--- config.mk ---
export PLATFORM = ihp-sg13g2
export DESIGN_NAME = bcd16_to_bin12_flat
export DESIGN_NICKNAME = d
export VERILOG_FILES = /design/src/rtl/bcd16_to_bin12_pkg.sv /design/src/rtl/bcd16_to_bin12_if.sv /design/src/rtl/bcd16_to_bin12_nibble_adjust.sv /design/src/rtl/bcd16_to_bin12.sv /design/src/flat_wrapper.sv
export SDC_FILE = /design/constraint.sdc
export NUM_CORES = 1
export LEC_CHECK = 0
export ABC_AREA = 1
export BUFFER_PORTS_ARGS = -buffer_cell sg13g2_buf_4
export CAP_MARGIN = 20
export CORE_MARGIN = 35
export CORE_UTILIZATION = 62
export DETAILED_ROUTE_END_ITERATION = 10
export GPL_ROUTABILITY_DRIVEN = 0
export PLACE_DENSITY = 0.91
export SLEW_MARGIN = 15
export SYNTH_ARGS = -nofsm -noshare
export SYNTH_HDL_FRONTEND = slang
export SYNTH_SLANG_ARGS = --single-unit
--- constraint.sdc ---
create_clock -name clk -period 2.2 [get_ports clk]
set_input_delay 0.11 -clock clk [delete_from_list [all_inputs] [get_ports clk]]
set_output_delay 0.11 -clock clk [all_outputs]
set_load 0.005 [all_outputs]
--- src/rtl/bcd16_to_bin12_pkg.sv ---
`default_nettype none
// ============================================================================
//  Package   : bcd_pkg
//  Purpose   : Shared widths, limits and state encoding for the BCD <-> binary
//              conversion blocks (this decoder and the binary-to-BCD encoder).
//  Revision  : 1.0  initial release
// ============================================================================
package bcd_pkg;

   localparam int BCD_DIGITS = 4;
   localparam int BCD_W      = 4 * BCD_DIGITS;
   localparam int BIN_W      = 12;
   localparam int ITER       = 16;
   localparam logic [BIN_W-1:0] MAX_BIN = 12'd4095;

   typedef enum logic [1:0] {
      IDLE  = 2'd0,
      SHIFT = 2'd1,
      DONE  = 2'd2
   } state_t;

   // True when any packed nibble holds a non-decimal code (A..F).
   function automatic logic bcd_has_bad_digit(input logic [BCD_W-1:0] v);
      logic bad;
      bad = 1'b0;
      for (int i = 0; i < BCD_DIGITS; i++) begin
         if (v[4*i +: 4] > 4'd9) bad = 1'b1;
      end
      return bad;
   endfunction

endpackage
`default_nettype wire

--- src/rtl/bcd16_to_bin12_if.sv ---
`default_nettype none
// ============================================================================
//  Interface : bcd16_to_bin12_if
//  Purpose   : Start/busy/done handshake plus operand and result bus of the
//              BCD-to-binary converter.
//  Revision  : 1.0  initial release
// ============================================================================
interface bcd16_to_bin12_if
   import bcd_pkg::*;
   ();

   logic             start;
   logic [BCD_W-1:0] bcd;
   logic             busy;
   logic             done;
   logic [BIN_W-1:0] out;
   logic             err_digit;
   logic             err_range;

   modport master (
      output start, bcd,
      input  busy, done, out, err_digit, err_range
   );

   modport slave (
      input  start, bcd,
      output busy, done, out, err_digit, err_range
   );

endinterface
`default_nettype wire

--- src/rtl/bcd16_to_bin12_nibble_adjust.sv ---
`default_nettype none
// ============================================================================
//  Module    : bcd_nibble_adjust
//  Purpose   : Reverse double-dabble digit correction: after a right shift a
//              digit that picked up weight 8 from its upper neighbour really
//              carries weight 5, so values >= 8 are reduced by 3.
//  Revision  : 1.0  initial release
// ============================================================================
module bcd_nibble_adjust (
   input  logic [3:0] nib_i,
   output logic [3:0] nib_o
);

   // Subtract 3 from any digit that reached 8 or more after the shift.
   always_comb begin
      nib_o = (nib_i >= 4'd8) ? (nib_i - 4'd3) : nib_i;
   end

endmodule
`default_nettype wire

--- src/rtl/bcd16_to_bin12.sv ---
`default_nettype none
// ============================================================================
//  Module    : bcd16_to_bin12
//  Purpose   : Sequential four-digit packed-BCD to 12-bit binary converter.
//              16 reverse double-dabble iterations, start/busy/done handshake,
//              invalid-digit and >4095 range flags (result saturates to FFF).
//  Revision  : 1.0  initial release
// ============================================================================
module bcd16_to_bin12
   import bcd_pkg::*;
(
   input  logic              clk,
   input  logic              reset_n,
   bcd16_to_bin12_if.slave   bus
);

   state_t           state_q, state_d;
   logic [3:0]       cnt_q, cnt_d;
   logic [BCD_W-1:0] sh_bcd_q, sh_bcd_d;
   logic [BCD_W-1:0] sh_bin_q, sh_bin_d;
   logic [BIN_W-1:0] out_q, out_d;
   logic             err_digit_q, err_digit_d;
   logic             err_range_q, err_range_d;

   // One iteration of the datapath: shift the pair right, then fix digits.
   logic [BCD_W-1:0] shr_bcd;
   logic [BCD_W-1:0] adj_bcd;
   logic [BCD_W-1:0] shr_bin;

   assign shr_bcd = {1'b0, sh_bcd_q[BCD_W-1:1]};
   assign shr_bin = {sh_bcd_q[0], sh_bin_q[BCD_W-1:1]};

   generate
      for (genvar g = 0; g < BCD_DIGITS; g++) begin : g_adj
         bcd_nibble_adjust u_adj (
            .nib_i (shr_bcd[4*g +: 4]),
            .nib_o (adj_bcd[4*g +: 4])
         );
      end
   endgenerate

   // State, counter, shift pair and result registers.
   always_ff @(posedge clk or negedge reset_n) begin
      if (!reset_n) begin
         state_q     <= IDLE;
         cnt_q       <= 4'd0;
         sh_bcd_q    <= '0;
         sh_bin_q    <= '0;
         out_q       <= '0;
         err_digit_q <= 1'b0;
         err_range_q <= 1'b0;
      end else begin
         state_q     <= state_d;
         cnt_q       <= cnt_d;
         sh_bcd_q    <= sh_bcd_d;
         sh_bin_q    <= sh_bin_d;
         out_q       <= out_d;
         err_digit_q <= err_digit_d;
         err_range_q <= err_range_d;
      end
   end

   // Next-state logic: accept in IDLE, iterate in SHIFT, one-cycle DONE.
   always_comb begin
      state_d     = state_q;
      cnt_d       = cnt_q;
      sh_bcd_d    = sh_bcd_q;
      sh_bin_d    = sh_bin_q;
      out_d       = out_q;
      err_digit_d = err_digit_q;
      err_range_d = err_range_q;

      case (state_q)
         IDLE: begin
            if (bus.start) begin
               if (bcd_has_bad_digit(bus.bcd)) begin
                  // Bad digit: report immediately, skip the iterations.
                  state_d     = DONE;
                  out_d       = '0;
                  err_digit_d = 1'b1;
                  err_range_d = 1'b0;
               end else begin
                  state_d  = SHIFT;
                  sh_bcd_d = bus.bcd;
                  sh_bin_d = '0;
                  cnt_d    = 4'd0;
               end
            end
         end

         SHIFT: begin
            sh_bcd_d = adj_bcd;
            sh_bin_d = shr_bin;
            cnt_d    = cnt_q + 4'd1;
            if (cnt_q == 4'(ITER - 1)) begin
               // Result comes from this last iteration's shifted binary word.
               state_d     = DONE;
               err_digit_d = 1'b0;
               if (shr_bin > {{(BCD_W-BIN_W){1'b0}}, MAX_BIN}) begin
                  out_d       = MAX_BIN;
                  err_range_d = 1'b1;
               end else begin
                  out_d       = shr_bin[BIN_W-1:0];
                  err_range_d = 1'b0;
               end
            end
         end

         DONE: begin
            state_d = IDLE;
         end

         default: begin
            state_d = IDLE;
         end
      endcase
   end

   assign bus.busy      = (state_q != IDLE);
   assign bus.done      = (state_q == DONE);
   assign bus.out       = out_q;
   assign bus.err_digit = err_digit_q;
   assign bus.err_range = err_range_q;

endmodule
`default_nettype wire

--- src/flat_wrapper.sv ---
// flat-port wrapper written by rule: the top's interface ports become plain ports
module bcd16_to_bin12_flat import bcd_pkg::*;
  (clk, reset_n, bus_start, bus_bcd, bus_busy, bus_done, bus_out, bus_err_digit, bus_err_range);
  bcd16_to_bin12_if bus_i ();
  input  logic clk;
  input  logic reset_n;
  input wire logic [$bits(bus_i.start)-1:0] bus_start;
  input wire logic [$bits(bus_i.bcd)-1:0] bus_bcd;
  output wire logic [$bits(bus_i.busy)-1:0] bus_busy;
  output wire logic [$bits(bus_i.done)-1:0] bus_done;
  output wire logic [$bits(bus_i.out)-1:0] bus_out;
  output wire logic [$bits(bus_i.err_digit)-1:0] bus_err_digit;
  output wire logic [$bits(bus_i.err_range)-1:0] bus_err_range;
  assign bus_i.start = bus_start;
  assign bus_i.bcd = bus_bcd;
  assign bus_busy = bus_i.busy;
  assign bus_done = bus_i.done;
  assign bus_out = bus_i.out;
  assign bus_err_digit = bus_i.err_digit;
  assign bus_err_range = bus_i.err_range;
  bcd16_to_bin12 u_core (.clk(clk), .reset_n(reset_n), .bus(bus_i));
endmodule
After elaboration in Yosys (flattened, before gate mapping)

Cells that the tools add are included.
Widths: inputs -> output; s select.

Latch bits: 0
RAM bits: 0
Input bits: 19
Bits in read-only memories: 0
Register bits after elaboration: 52
Memories kept: 0

Bitwise gates (word level): 0
$add $sub $neg: 5
$lt $le $gt $ge: 9
Mux-type cells: 37
Equal/unequal tests: 7
Div/mod/pow operators: 0
Reduce and logical (&&, ||, !) cells: 6
Multipliers: 0
Shift-type cells: 0

Operator list:

| operator             | count |
|---|---|
| $mux 16              | 4 |
| $pmux 16 s2          | 2 |
| $mux 12              | 4 |
| $mux 4               | 6 |
| $pmux 12 s2          | 1 |
| $gt 16x12->1 const B | 1 |
| $gt 4x4->1 const B   | 4 |
| $mux 1               | 13 |
| $ge 4x4->1 const B   | 3 |
| $sub 4x2->4 const B  | 3 |
| $pmux 4 s2           | 1 |
| $mux 2               | 3 |
| $add 4x1->4 const B  | 1 |
| $eq 4x4->1 const B   | 1 |
| $ge 3x4->1 const B   | 1 |
| $ne 2x1->1 const B   | 2 |
| $ne 2x2->1 const B   | 2 |
| $pmux 1 s2           | 2 |
| $pmux 2 s2           | 1 |
| $reduce_and 4->1     | 1 |
| $reduce_bool 2->1    | 2 |
| $sub 3x2->4 const B  | 1 |
| $reduce_and 3->1     | 1 |
| $eq 2x1->1 const B   | 1 |
| 3 further kinds      | 3 |

Longest topological paths before layout

Gate-level depths: netlist of run 1.

Word-level depth: 10
Mapped depth: 9

By module

Synthesis of run 1 repeated with hierarchy kept, for this count alone.

Cell total of the unflattened synthesis: 328
Area, all modules: 4984.2 µm²

By module, submodules not included:

| module            | sequential area each (µm²) | times used | cells an instance | area each (µm²) |
|---|---|---|---|---|
| bcd16_to_bin12    | 2498.4                     | 1          | 284               | 4563.2 |
| bcd_nibble_adjust | 0.0                        | 4          | 11                | 105.2 |

Worst setup path after synthesis of run 1

Ideal clock, no wire load.

Kind: register to register
Start: reg u_core.state_q[0]
End: reg u_core.out_q[2], in the netlist u_core.bus.out[2]
Cell stages (with the launch flop): 8
Arrival: 830 ps
Path slack: 1251 ps
Data required time: 2081 ps
Cells stage by stage: dfrbpq_1 -> inv_1 -> a21oi_2 -> nor2b_2 -> nand2_2 -> buf_4 -> nand2_1 -> nand2_1

Word-level cells in the longest chain between the ends: 3

RTL lines:

| what                                                 | line                 | text |
|---|---|---|
| start, declared                                      | bcd16_to_bin12.sv:17 | `state_t state_q, state_d;` |
| start signal, assigned                               | bcd16_to_bin12.sv:53 | `state_q <= state_d;` |
| $eq 2x1->1 / $logic_not 2->1 (equally long branches) | bcd16_to_bin12.sv:73 | `case (state_q)` |
| $ne 2x1->1 (no source line) (tied with other cells)  | --                   |  |
| $reduce_and 4->1 (no source line)                    | --                   |  |
| end signal, assigned                                 | bcd16_to_bin12.sv:57 | `out_q <= out_d;` |
| end, declared                                        | bcd16_to_bin12.sv:21 | `logic [BIN_W-1:0] out_q, out_d;` |

Several ways; a longest one is shown, not always the timed one.
A chain may end at the register's enable or synchronous reset.

Worst setup path in the final report of run 1

Start: reg u_core.state_q[1]
End: reg u_core.sh_bcd_q[1]

Word-level cells in the longest chain between the ends: 3

RTL lines:

| what                                                                    | line                 | text |
|---|---|---|
| $logic_not 2->1 / $eq 2x1->1 (equally long branches)                    | bcd16_to_bin12.sv:73 |  |
| $ne 2x2->1 (no source line) / $reduce_bool 2->1 (equally long branches) | --                   |  |
| $reduce_and 3->1 (no source line)                                       | --                   |  |
| end signal, assigned                                                    | bcd16_to_bin12.sv:47 | `sh_bcd_q <= '0;` |
| end signal, assigned                                                    | bcd16_to_bin12.sv:55 | `sh_bcd_q <= sh_bcd_d;` |
| end, declared                                                           | bcd16_to_bin12.sv:19 | `logic [BCD_W-1:0] sh_bcd_q, sh_bcd_d;` |

Several ways; a longest one is shown, not always the timed one.

==> impl_metrics.env, run 1 <==
export IMPL_drc=0
export IMPL_grt_pass1_vias=2253
export IMPL_fin_hold_ws_ns=0.08541
export IMPL_synth_flop_cell="dfrbpq_1"
export IMPL_place_area_sq_mm=0.005314
export IMPL_skew_ns=0.007583
export IMPL_rows=22
export IMPL_crit_path_end_kind="flip-flop"
export IMPL_syn_nets=349
export IMPL_final_setup_worst_slack_ns=0.9077
export IMPL_clock_sinks=51
export IMPL_yosys_warnings=1
export IMPL_vias=2172
export IMPL_area_delta_synth_final_pct=15.33
export IMPL_synth_common_cells="147 x nand2_1, 51 x dfrbpq_1, 30 x nand3_1"
export IMPL_rsz0062_at_grt="no"
export IMPL_tapCellCount=0
export IMPL_drtPass1Iterations=4
export IMPL_yosysTopAreaCellShare=0.5266
export IMPL_clock_path_buffers=2
export IMPL_syn_cell_area_sq_mm=0.004745
export IMPL_antenna_found_initial=0
export IMPL_crit_fanout=8
export IMPL_reg2reg_from="u_core.state_q[1]"
export IMPL_wire_per_inst_um=21.56
export IMPL_finalCriticalPeriod_ns=1.292
export IMPL_cts_setup_buffers=0
export IMPL_yosys_cell_types_count=23
export IMPL_clock_latency_ns=0.23
export IMPL_track_usage=0.04704
export IMPL_p_per_area_mw_per_mm2=608.7
export IMPL_critPathLaunchType="flip-flop"
export IMPL_ys_seq_area_frac=0.5266
export IMPL_fin_util=0.7532
export IMPL_dieArea_sq_mm=0.02480
export IMPL_synth_area_top_cells="dfrbpq_1 53%, nand2_1 22%, nand3_1 5.7%"
export IMPL_p_int_mw=2.422
export IMPL_vdd_ir_drop_worst_mv=8.239
export IMPL_hold_path_class="in -> async"
export IMPL_worst_endpoint_required_ns=2.31
export IMPL_ys_ff_latch=51
export IMPL_r2r_slack_ns=0.91
export IMPL_crit_path_max_incr_delay_ns=0.20
export IMPL_hpwlAfterDp_um=6871
export IMPL_p_clk_frac=0.106
export IMPL_cts_buffers=9
export IMPL_worstMarginPinSlew_ns=0.2979
export IMPL_clk_pin_slew_worst_paths_ns=0.05
export IMPL_max_slew_margin_rel=0.8812
export IMPL_totalWireLength_um=8431
export IMPL_period_share=0.5874
export IMPL_postCtsHoldBufs=0
export IMPL_setup_violations_final=0
export IMPL_die_y_um=157.5
export IMPL_grt_max_degree=9
export IMPL_cp_cell_sequence="inv_1, nand2_2, buf_1, inv_2, buf_1, buf_1, nor2_1, a21oi_1, nand3_1, nand2_1"
export IMPL_fmax_ghz=0.7738
export IMPL_die_w_um=157.5
export IMPL_floorplan_initialDensity=0.6531
export IMPL_critPathArrivalTime_ns=1.41
export IMPL_cts_resized=0
export IMPL_pre_cts_ws_ns=0.9258
export IMPL_crit_type="reg -> reg"
export IMPL_cts_tree="done"
export IMPL_root_buffer="buf_4"
export IMPL_final_hold_viol_count=0
export IMPL_grt_first_pass_wirelength_um=13480
export IMPL_final_area_sq_mm=0.005472
export IMPL_coreArea_sq_mm=0.007265
export IMPL_p_leak_nw=143.5
export IMPL_seqPwrFrac=0.609
export IMPL_io_pins=35
export IMPL_status="finished clean"
export IMPL_syn_inst=330
export IMPL_yosysMostFrequentCell="nand2_1"
export IMPL_crit_slowest_cell="dfrbpq_1"
export IMPL_net_switching_power_mw=0.9087
export IMPL_grt_remaining_overflow=0
export IMPL_slew_viol_final=0
export IMPL_nNetsFinal=407
export IMPL_drv_fanout=0
export IMPL_post_drt_via_cell_ratio=5.555
export IMPL_max_cap_viol_count=0
export IMPL_final_layout_size_suffix_gt1_frac=0.1330
export IMPL_ant_nets=0
export IMPL_switching_share=0.2728
export IMPL_antennaDiodeCount=0
export IMPL_tns_ns=0
export IMPL_crit_top_cell="buf_1"
export IMPL_htreeDepth=3
export IMPL_drtIter0Drc=150
export IMPL_port_buffers=34
export IMPL_synth_top_cell_by_area="dfrbpq_1"
export IMPL_startpoint="u_core.state_q[1]"
export IMPL_p_comb_frac=0.285
export IMPL_avgSynthCellArea_sq_um=14.38
==> power by group through the flow <==
stage	combinational (mW)	clock, mW	sequential [mW]
2_1_floorplan	0.608	0	1.99
3_3_place_gp	0.914	0	2.03
3_5_place_dp	0.953	0	2.05
4_1_cts	0.961	0.360	2.03
5_1_grt	1.08	0.389	2.06
6_report	0.948	0.355	2.03
==> flip-flops by register name, indices dropped and copies added (netlist names) <==
| signal | flops |
|---|---|
| u_core.bus.err_range | 1 |
| u_core.sh_bin_q | 15 |
| u_core.bus.err_digit | 1 |
| u_core.sh_bcd_q | 16 |
| u_core.bus.out | 12 |
| u_core.state_q | 2 |
| u_core.cnt_q | 4 |
==> stage by stage <==
stage,std cells,total power [mW]
finish,391,3.331
global route,391,3.521
CTS,391,3.351
detailed placement,377,3.002
global placement,377,2.944
floorplan,330,2.602
==> critical path, delay by kind of cell, from the launching register on <==
family	cells	cell delay, ns
buf+inv	5	0.66
simple gates	4	0.26
flops	1	0.20
compound gates	1	0.07
==> path summary, 6_finish.rpt <==
check                                      end  depth (start not counted)
setup / recovery            u_core.sh_bcd_q[1]                         10
hold reg to reg            u_core.sh_bin_q[12]                          2
setup reg to reg            u_core.sh_bcd_q[1]                         10
max in group asynchronous   u_core.sh_bcd_q[6]                          4
hold / removal              u_core.sh_bin_q[8]                          1
min in group clk             u_core.state_q[0]                          3
==> logic make-up (layout without fill, tap and decap cells) <==
group                  count (synthesis)  in the layout  share of synthesized area
multiplexers                           3              3                    0.01147
AO/OA/AOI/OAI                         16             16                    0.03250
AND/OR/NAND/NOR                      224            224                     0.3671
flip-flops                            51             51                     0.5266
XOR/XNOR                               6              6                    0.01836
buffers and inverters                 30             91                    0.04398
==> final cells by class <==
class | instances | area (sq um)
Sequential cell | 51 | 2498
Fill cell | 332 | 1793
Timing Repair Buffer | 61 | 689.5
Inverter | 16 | 88.91
Clock inverter | 5 | 27.22
Clock buffer | 9 | 130.6
Multi-Input combinational cell | 249 | 2038
==> layout by cell type, fill, tap and decap left out, drive strengths merged <==
cell / n
nand2: 152
and3: 1
mux2: 3
inv: 21
nor3: 3
nor2b: 6
nor2: 26
a21o: 1
dfrbpq: 51
buf: 70
nand3b: 1
nand2b: 5
nand3: 30
o21ai: 2
xnor2: 6
a21oi: 13
==> metal layers <==
metal   vias to the layer above  global-route usage  wire length (um)
Metal5                        -                   0                 0
Metal4                        0                   0               118
Metal3                       29             0.07216              3645
Metal2                      953              0.1212              4667
Metal1                     1190                   -                 -
(Power assumes the default switching activity.)
==> run 2, diff against run 1 <==
--- a/config.mk
+++ b/config.mk
@@ -5,14 +5,14 @@
 export SDC_FILE = /design/constraint.sdc
 export NUM_CORES = 1
 export LEC_CHECK = 0
-export ABC_AREA = 1
+export ABC_AREA = 0
 export BUFFER_PORTS_ARGS = -buffer_cell sg13g2_buf_4
 export CAP_MARGIN = 20
 export CORE_MARGIN = 35
-export CORE_UTILIZATION = 62
+export CORE_UTILIZATION = 57
 export DETAILED_ROUTE_END_ITERATION = 10
 export GPL_ROUTABILITY_DRIVEN = 0
-export PLACE_DENSITY = 0.91
+export PLACE_DENSITY = 0.85
 export SLEW_MARGIN = 15
 export SYNTH_ARGS = -nofsm -noshare
 export SYNTH_HDL_FRONTEND = slang
==> constraint.sdc (replaced) <==
create_clock -name clk -period 1.2 [get_ports clk]
set_input_delay 0.06 -clock clk [delete_from_list [all_inputs] [get_ports clk]]
set_output_delay 0.06 -clock clk [all_outputs]
set_load 0.005 [all_outputs]
==> run 2 against run 1 <==
Effect of this change: synthesized area decreased by 4.5%; worst setup slack got worse by 0.85 ns; core utilization decreased by 3.6 points; highest routed layer unchanged; largest power group unchanged; clock skew decreased by 0.0041 ns; final cell count decreased by 16%; hold slack got worse by 0.053 ns; die area increased by 2.2%; total power increased by 62%.
==> impl_metrics.env, run 2 <==
export IMPL_crit_type="in -> reg"
export IMPL_mostFrequentLayoutCells="51 x dfrbpq_1, 45 x o21ai_1, 42 x buf_4"
export IMPL_antennaDiodeCount=0
export IMPL_switching_share=0.2367
export IMPL_status="finished clean"
export IMPL_synth_common_cells="51 x dfrbpq_1, 45 x o21ai_1, 28 x nand2_1"
export IMPL_cts_buffers=9
export IMPL_fin_util=0.7172
export IMPL_cts_tree="done"
export IMPL_area_delta_synth_final_pct=16.85
export IMPL_hpwlAfterDp_um=6463
export IMPL_critPathLaunchType="primary input"
export IMPL_clock_path_buffers=2
export IMPL_crit_path_end_kind="flip-flop"
export IMPL_synth_top_cell_by_area="dfrbpq_1"
export IMPL_setup_violations_final=0
export IMPL_final_setup_worst_slack_ns=0.06077
export IMPL_fmax_ghz=0.8778
export IMPL_worstMarginPinSlew_ns=0.2359
export IMPL_r2r_slack_ns=0.09
export IMPL_ys_seq_area_frac=0.5513
export IMPL_totalWireLength_um=8247
export IMPL_max_cap_viol_count=0
export IMPL_clock_sinks=51
export IMPL_p_leak_nw=166.3
export IMPL_slew_viol_final=0
export IMPL_p_per_area_mw_per_mm2=1021
export IMPL_port_buffers=34
export IMPL_die_y_um=159.2
export IMPL_drc=0
export IMPL_drtPass1Iterations=4
export IMPL_yosysMostFrequentCell="dfrbpq_1"
export IMPL_worst_endpoint_required_ns=1.32
export IMPL_vdd_ir_drop_worst_mv=7.375
export IMPL_period_share=0.9494
export IMPL_metal4_usage=0
export IMPL_crit_fanout=4
export IMPL_p_comb_frac=0.240
export IMPL_use_metal3=0.07304
export IMPL_post_drt_via_cell_ratio=6.009
export IMPL_htreeDepth=3
export IMPL_r2r_cells=6
export IMPL_syn_cell_area_sq_mm=0.004532
export IMPL_antenna_found_initial=0
export IMPL_seqPwrFrac=0.638
export IMPL_grt_pass1_vias=2059
export IMPL_finalCriticalPeriod_ns=1.139
export IMPL_track_usage=0.04456
export IMPL_fin_hold_ws_ns=0.03286
export IMPL_drtIter0Drc=90
export IMPL_ant_nets=0
export IMPL_grt_max_degree=9
export IMPL_final_hold_viol_count=0
export IMPL_yosys_cell_types_count=30
export IMPL_avgSynthCellArea_sq_um=17.50
export IMPL_nNetsFinal=344
export IMPL_use_metal2=0.1088
export IMPL_p_int_mw=4.128
export IMPL_syn_nets=278
export IMPL_clk_pin_slew_worst_paths_ns=0.05
export IMPL_clock_latency_ns=0.23
export IMPL_ys_ff_latch=51
export IMPL_io_pins=35
export IMPL_drv_fanout=0
export IMPL_floorplan_initialDensity=0.6138
export IMPL_dieArea_sq_mm=0.02534
export IMPL_rows=22
export IMPL_die_w_um=159.2
export IMPL_final_common_cell="dfrbpq_1"
export IMPL_coreArea_sq_mm=0.007385
export IMPL_largest_register_ffs=16
export IMPL_max_slew_margin_rel=0.9059
export IMPL_p_clk_frac=0.122
export IMPL_synth_area_top_cells="dfrbpq_1 55%, o21ai_1 9.0%, nand2_1 4.5%"
export IMPL_grt_first_pass_wirelength_um=13040
export IMPL_hold_path_class="in -> async"
export IMPL_wire_per_inst_um=25.14
export IMPL_vias=1971
export IMPL_root_buffer="buf_4"
export IMPL_tapCellCount=0
export IMPL_largest_register="u_core.sh_bcd_q"
export IMPL_pre_cts_ws_ns=0.09018
export IMPL_critPathArrivalTime_ns=1.26
export IMPL_synth_flop_cell="dfrbpq_1"
export IMPL_syn_inst=259
export IMPL_net_switching_power_mw=1.280
export IMPL_final_layout_size_suffix_gt1_frac=0.1585
export IMPL_yosysTopAreaCellShare=0.5513
export IMPL_place_area_sq_mm=0.005111
export IMPL_grt_remaining_overflow=0
export IMPL_skew_ns=0.003530
export IMPL_yosys_warnings=1
export IMPL_final_area_sq_mm=0.005296
export IMPL_grt_busiest_layer="Metal2"
export IMPL_finalPower_mw=5.408
-- run 2: power groups by stage --
stage / logic [mW] / registers [mW] / clock network, mW
after floorplan: 0.868 / 3.39 / 0
after global placement: 1.25 / 3.47 / 0
after detailed placement: 1.29 / 3.48 / 0
after CTS: 1.31 / 3.45 / 0.665
after global routing: 1.45 / 3.50 / 0.716
final: 1.30 / 3.45 / 0.659
-- run 2: path summary, 6_finish.rpt --
path                                         from                    to
worst max-delay path                   bus_bcd[3]    u_core.sh_bcd_q[2]
worst min-delay path                      reset_n    u_core.sh_bin_q[8]
worst max register to register  u_core.state_q[0]       u_core.cnt_q[2]
worst min register to register  u_core.bus.out[6]     u_core.bus.out[6]
max in group asynchronous                 reset_n  u_core.bus.err_range
min in group clk                       bus_bcd[4]    u_core.sh_bcd_q[4]
-- run 2: cells by family after synthesis --
| family | after synthesis | share of synthesized area |
|---|---|---|
| compound gates | 76 | 0.1685 |
| xor+xnor | 6 | 0.01922 |
| buf+inv | 27 | 0.05685 |
| flops | 51 | 0.5513 |
| mux | 10 | 0.04043 |
| simple gates | 89 | 0.1637 |
-- run 2: what timing repair did --
action | 4_1_cts | 5_1_grt
endpoints found under the setup margin | 0 | 16
setup buffers | 0 | 0
hold endpoints to repair | 2 | 1
hold buffers | 2 | 1
gates resized for setup | 0 | 2
-- run 2: worst max-delay path: stages --
cell and delay [ns]:
dlygate4sd3_1 0.39, o21ai_1 0.09, nand4_1 0.15, o21ai_1 0.20, buf_1 0.17, mux2_2 0.20
-- run 2: final cells by class --
type	instances	area, sq um
fill	335	2088
timing repair buffer	69	792.9
inverter	13	70.76
multi-input combinational	181	1776
clock buffer	9	130.6
clock inverter	5	27.22
sequential	51	2498
-- run 2: stage by stage --
step / TNS [ns] / std cells
final: 0 / 328
after global placement: 0 / 313
after floorplan: 0 / 259
after detailed placement: 0 / 313
after global routing: -0.0005032 / 328
after CTS: 0 / 329
-- run 2: layer usage --
layer / routed length [um] / vias to the layer above
Metal1: - / 1048
Metal2: 4490 / 889
Metal3: 3615 / 34
Metal4: 141 / 0
Metal5: 0 / -
==> run 3, diff against run 2 <==
--- a/config.mk
+++ b/config.mk
@@ -9,11 +9,13 @@
 export BUFFER_PORTS_ARGS = -buffer_cell sg13g2_buf_4
 export CAP_MARGIN = 20
 export CORE_MARGIN = 35
-export CORE_UTILIZATION = 57
+export CORE_UTILIZATION = 59
+export CTS_BUF_LIST = sg13g2_buf_4 sg13g2_buf_8
 export DETAILED_ROUTE_END_ITERATION = 10
 export GPL_ROUTABILITY_DRIVEN = 0
-export PLACE_DENSITY = 0.85
+export PLACE_DENSITY = 0.87
 export SLEW_MARGIN = 15
 export SYNTH_ARGS = -nofsm -noshare
 export SYNTH_HDL_FRONTEND = slang
+export SYNTH_HIERARCHICAL = 1
 export SYNTH_SLANG_ARGS = --single-unit
==> run 3 against run 2 <==
Effect of this change: sequential power fell by 8.7%; sequential cell count stayed put; worst setup slack improved by 0.025 ns; clock-buffer cell count unchanged; core utilization rose by 2.2 points; final cell count rose by 4.9%; synthesized area up 4.8%; global-route usage up 0.051 points; routed wire length increased by 4.6%; sequential share of layout area decreased by 1.7 points; via count rose by 7.4%; critical path type is now reg -> reg.
==> impl_metrics.env, run 3 <==
export IMPL_period_share=0.9286
export IMPL_clock_latency_ns=0.23
export IMPL_crit_fanout=8
export IMPL_track_usage=0.04507
export IMPL_skew_ns=0.003635
export IMPL_die_y_um=159.7
export IMPL_r2r_cells=6
export IMPL_post_drt_via_cell_ratio=6.151
export IMPL_grt_first_pass_wirelength_um=13460
export IMPL_finalCriticalPeriod_ns=1.114
export IMPL_setup_violations_final=0
export IMPL_yosys_warnings=8
export IMPL_reg2reg_to="u_core/sh_bcd_q[5]"
export IMPL_place_inst=330
export IMPL_synth_comb_area_leader="compound AO/OA/AOI/OAI gates"
export IMPL_drtIter0Drc=119
export IMPL_mostFrequentLayoutCells="51 x dfrbpq_1, 43 x buf_4, 35 x o21ai_1"
export IMPL_final_hold_viol_count=0
export IMPL_clock_sinks=51
export IMPL_grt_pass1_vias=2090
export IMPL_port_buffers=34
export IMPL_io_pins=35
export IMPL_yosys_area_share_simple=0.1429
export IMPL_r2r_slack_ns=0.09
export IMPL_place_area_sq_mm=0.005329
export IMPL_final_common_cell="dfrbpq_1"
export IMPL_yosysTopAreaCellShare=0.5262
export IMPL_p_leak_nw=153.8
export IMPL_largest_register_ffs=16
export IMPL_rsz0062_at_grt="no"
export IMPL_fin_hold_ws_ns=0.03257
export IMPL_critPathLaunchType="flip-flop"
export IMPL_fin_util=0.7392
export IMPL_grt_max_degree=9
export IMPL_final_setup_worst_slack_ns=0.08567
export IMPL_tapCellCount=0
export IMPL_synth_area_top_cells="dfrbpq_1 53%, a21o_1 9.1%, o21ai_1 6.7%"
export IMPL_area_delta_synth_final_pct=15.59
export IMPL_clock_path_buffers=2
export IMPL_synth_compound_area_share=0.2105
export IMPL_wire_per_inst_um=25.08
export IMPL_finalPower_mw=4.803
export IMPL_avgSynthCellArea_sq_um=17.27
export IMPL_worstMarginPinSlew_ns=0.2690
export IMPL_floorplan_initialDensity=0.6395
export IMPL_pre_cts_ws_ns=0.05758
export IMPL_coreArea_sq_mm=0.007425
export IMPL_syn_cell_area_sq_mm=0.004748
export IMPL_yosysMostFrequentCell="dfrbpq_1"
export IMPL_antennaDiodeCount=0
export IMPL_worst_endpoint_required_ns=1.32
export IMPL_yosys_cell_types_count=26
export IMPL_ys_ff_latch=51
export IMPL_largest_register="u_core/sh_bcd_q"
export IMPL_ys_seq_area_frac=0.5262
export IMPL_grt_remaining_overflow=0
export IMPL_status="finished clean"
export IMPL_rows=22
export IMPL_cts_buffers=9
export IMPL_final_area_sq_mm=0.005489
export IMPL_clk_pin_slew_worst_paths_ns=0.05
export IMPL_synth_xor_area_share=0.03669
export IMPL_crit_path_end_kind="flip-flop"
export IMPL_max_slew_margin_rel=0.8927
export IMPL_hpwlAfterDp_um=6858
export IMPL_die_w_um=159.7
export IMPL_synth_area_mux_share=0.01529
export IMPL_slew_viol_final=0
export IMPL_vdd_ir_drop_worst_mv=7.937
export IMPL_drc=0
export IMPL_synth_flop_cell="dfrbpq_1"
export IMPL_drv_fanout=0
export IMPL_tns_ns=0
export IMPL_nNetsFinal=360
export IMPL_layout_cells_non_filler=344
export IMPL_critPathArrivalTime_ns=1.23
export IMPL_synth_top_cell_by_area="dfrbpq_1"
export IMPL_totalWireLength_um=8629
export IMPL_cts_tree="done"
export IMPL_crit_type="reg -> reg"
export IMPL_ant_nets=0
export IMPL_fillers=348
export IMPL_synth_common_cells="51 x dfrbpq_1, 35 x o21ai_1, 34 x a21o_1"
export IMPL_fmax_ghz=0.8974
export IMPL_vias=2116
export IMPL_postCtsHoldBufs=0
export IMPL_antenna_found_initial=0
export IMPL_final_layout_size_suffix_gt1_frac=0.1744
export IMPL_p_per_area_mw_per_mm2=875.0
export IMPL_reg2reg_from="u_core/state_q[0]"
export IMPL_dieArea_sq_mm=0.02551
export IMPL_syn_inst=275
export IMPL_drtPass1Iterations=4
export IMPL_root_buffer="buf_4"
export IMPL_hold_path_class="in -> async"
export IMPL_htreeDepth=3
export IMPL_max_cap_viol_count=0
run 3: cell type report:
type,instances,area (sq um),area share
clock inverters,5,27.22,0.004959
flip-flops and latches,51,2498,0.4552
multi-input cells,188,1925,0.3507
repair buffers,70,765.7,0.1395
clock buffers,9,130.6,0.02380
inverters,18,119.8,0.02182
tie cells,3,21.77,0.003967
run 3: how the worst max path moves through the flow:
stage,from,end,slack [ns],cells past startpoint
floorplan,u_core/state_q[1],u_core/bus.out[10],0.25,5
finish,u_core/state_q[0],u_core/sh_bcd_q[5],0.09,6
CTS,u_core/state_q[0],u_core/sh_bcd_q[12],0.08,6
detailed placement,bus_bcd[14],u_core/sh_bin_q[14],0.06,6
global placement,bus_bcd[14],u_core/cnt_q[3],0.08,6
global route,u_core/state_q[0],u_core/sh_bcd_q[5],0.01,6
run 3: logic make-up (layout without fill, tap and decap cells):
family                 count (synthesis)  in the layout
multiplexers                           4              4
AO/OA/AOI/OAI                         91             91
buffers and inverters                 35            102
XOR/XNOR                              12             12
AND/OR/NAND/NOR                       81             81
other                                  1              3
flip-flops                            51             51
run 3: timing repair:
item,in CTS,in global routing
setup endpoints to repair,0,1
setup buffers,0,0
resized for setup,0,1
run 3: where the power goes:
part	internal (mW)	total, mW	switching, mW
Combinational	0.519	0.999	0.480
Clock	0.289	0.657	0.368
Sequential	2.86	3.15	0.283
run 3: worst max-delay path, stage by stage (launching register included):
cell and delay [ns]:
dfrbpq_1 0.22, nor2b_1 0.20, buf_2 0.17, buf_1 0.18, nand2_1 0.08, o21ai_1 0.06, a21o_1 0.09
run 3: per-layer routing:
metal / GRT usage / routed length (um) / part of all wire
Metal3: 0.05977 / 3246 / 0.38
Metal5: 0 / 0 / 0
Metal4: 0 / 98 / 0.011
Metal2: 0.1281 / 5284 / 0.61
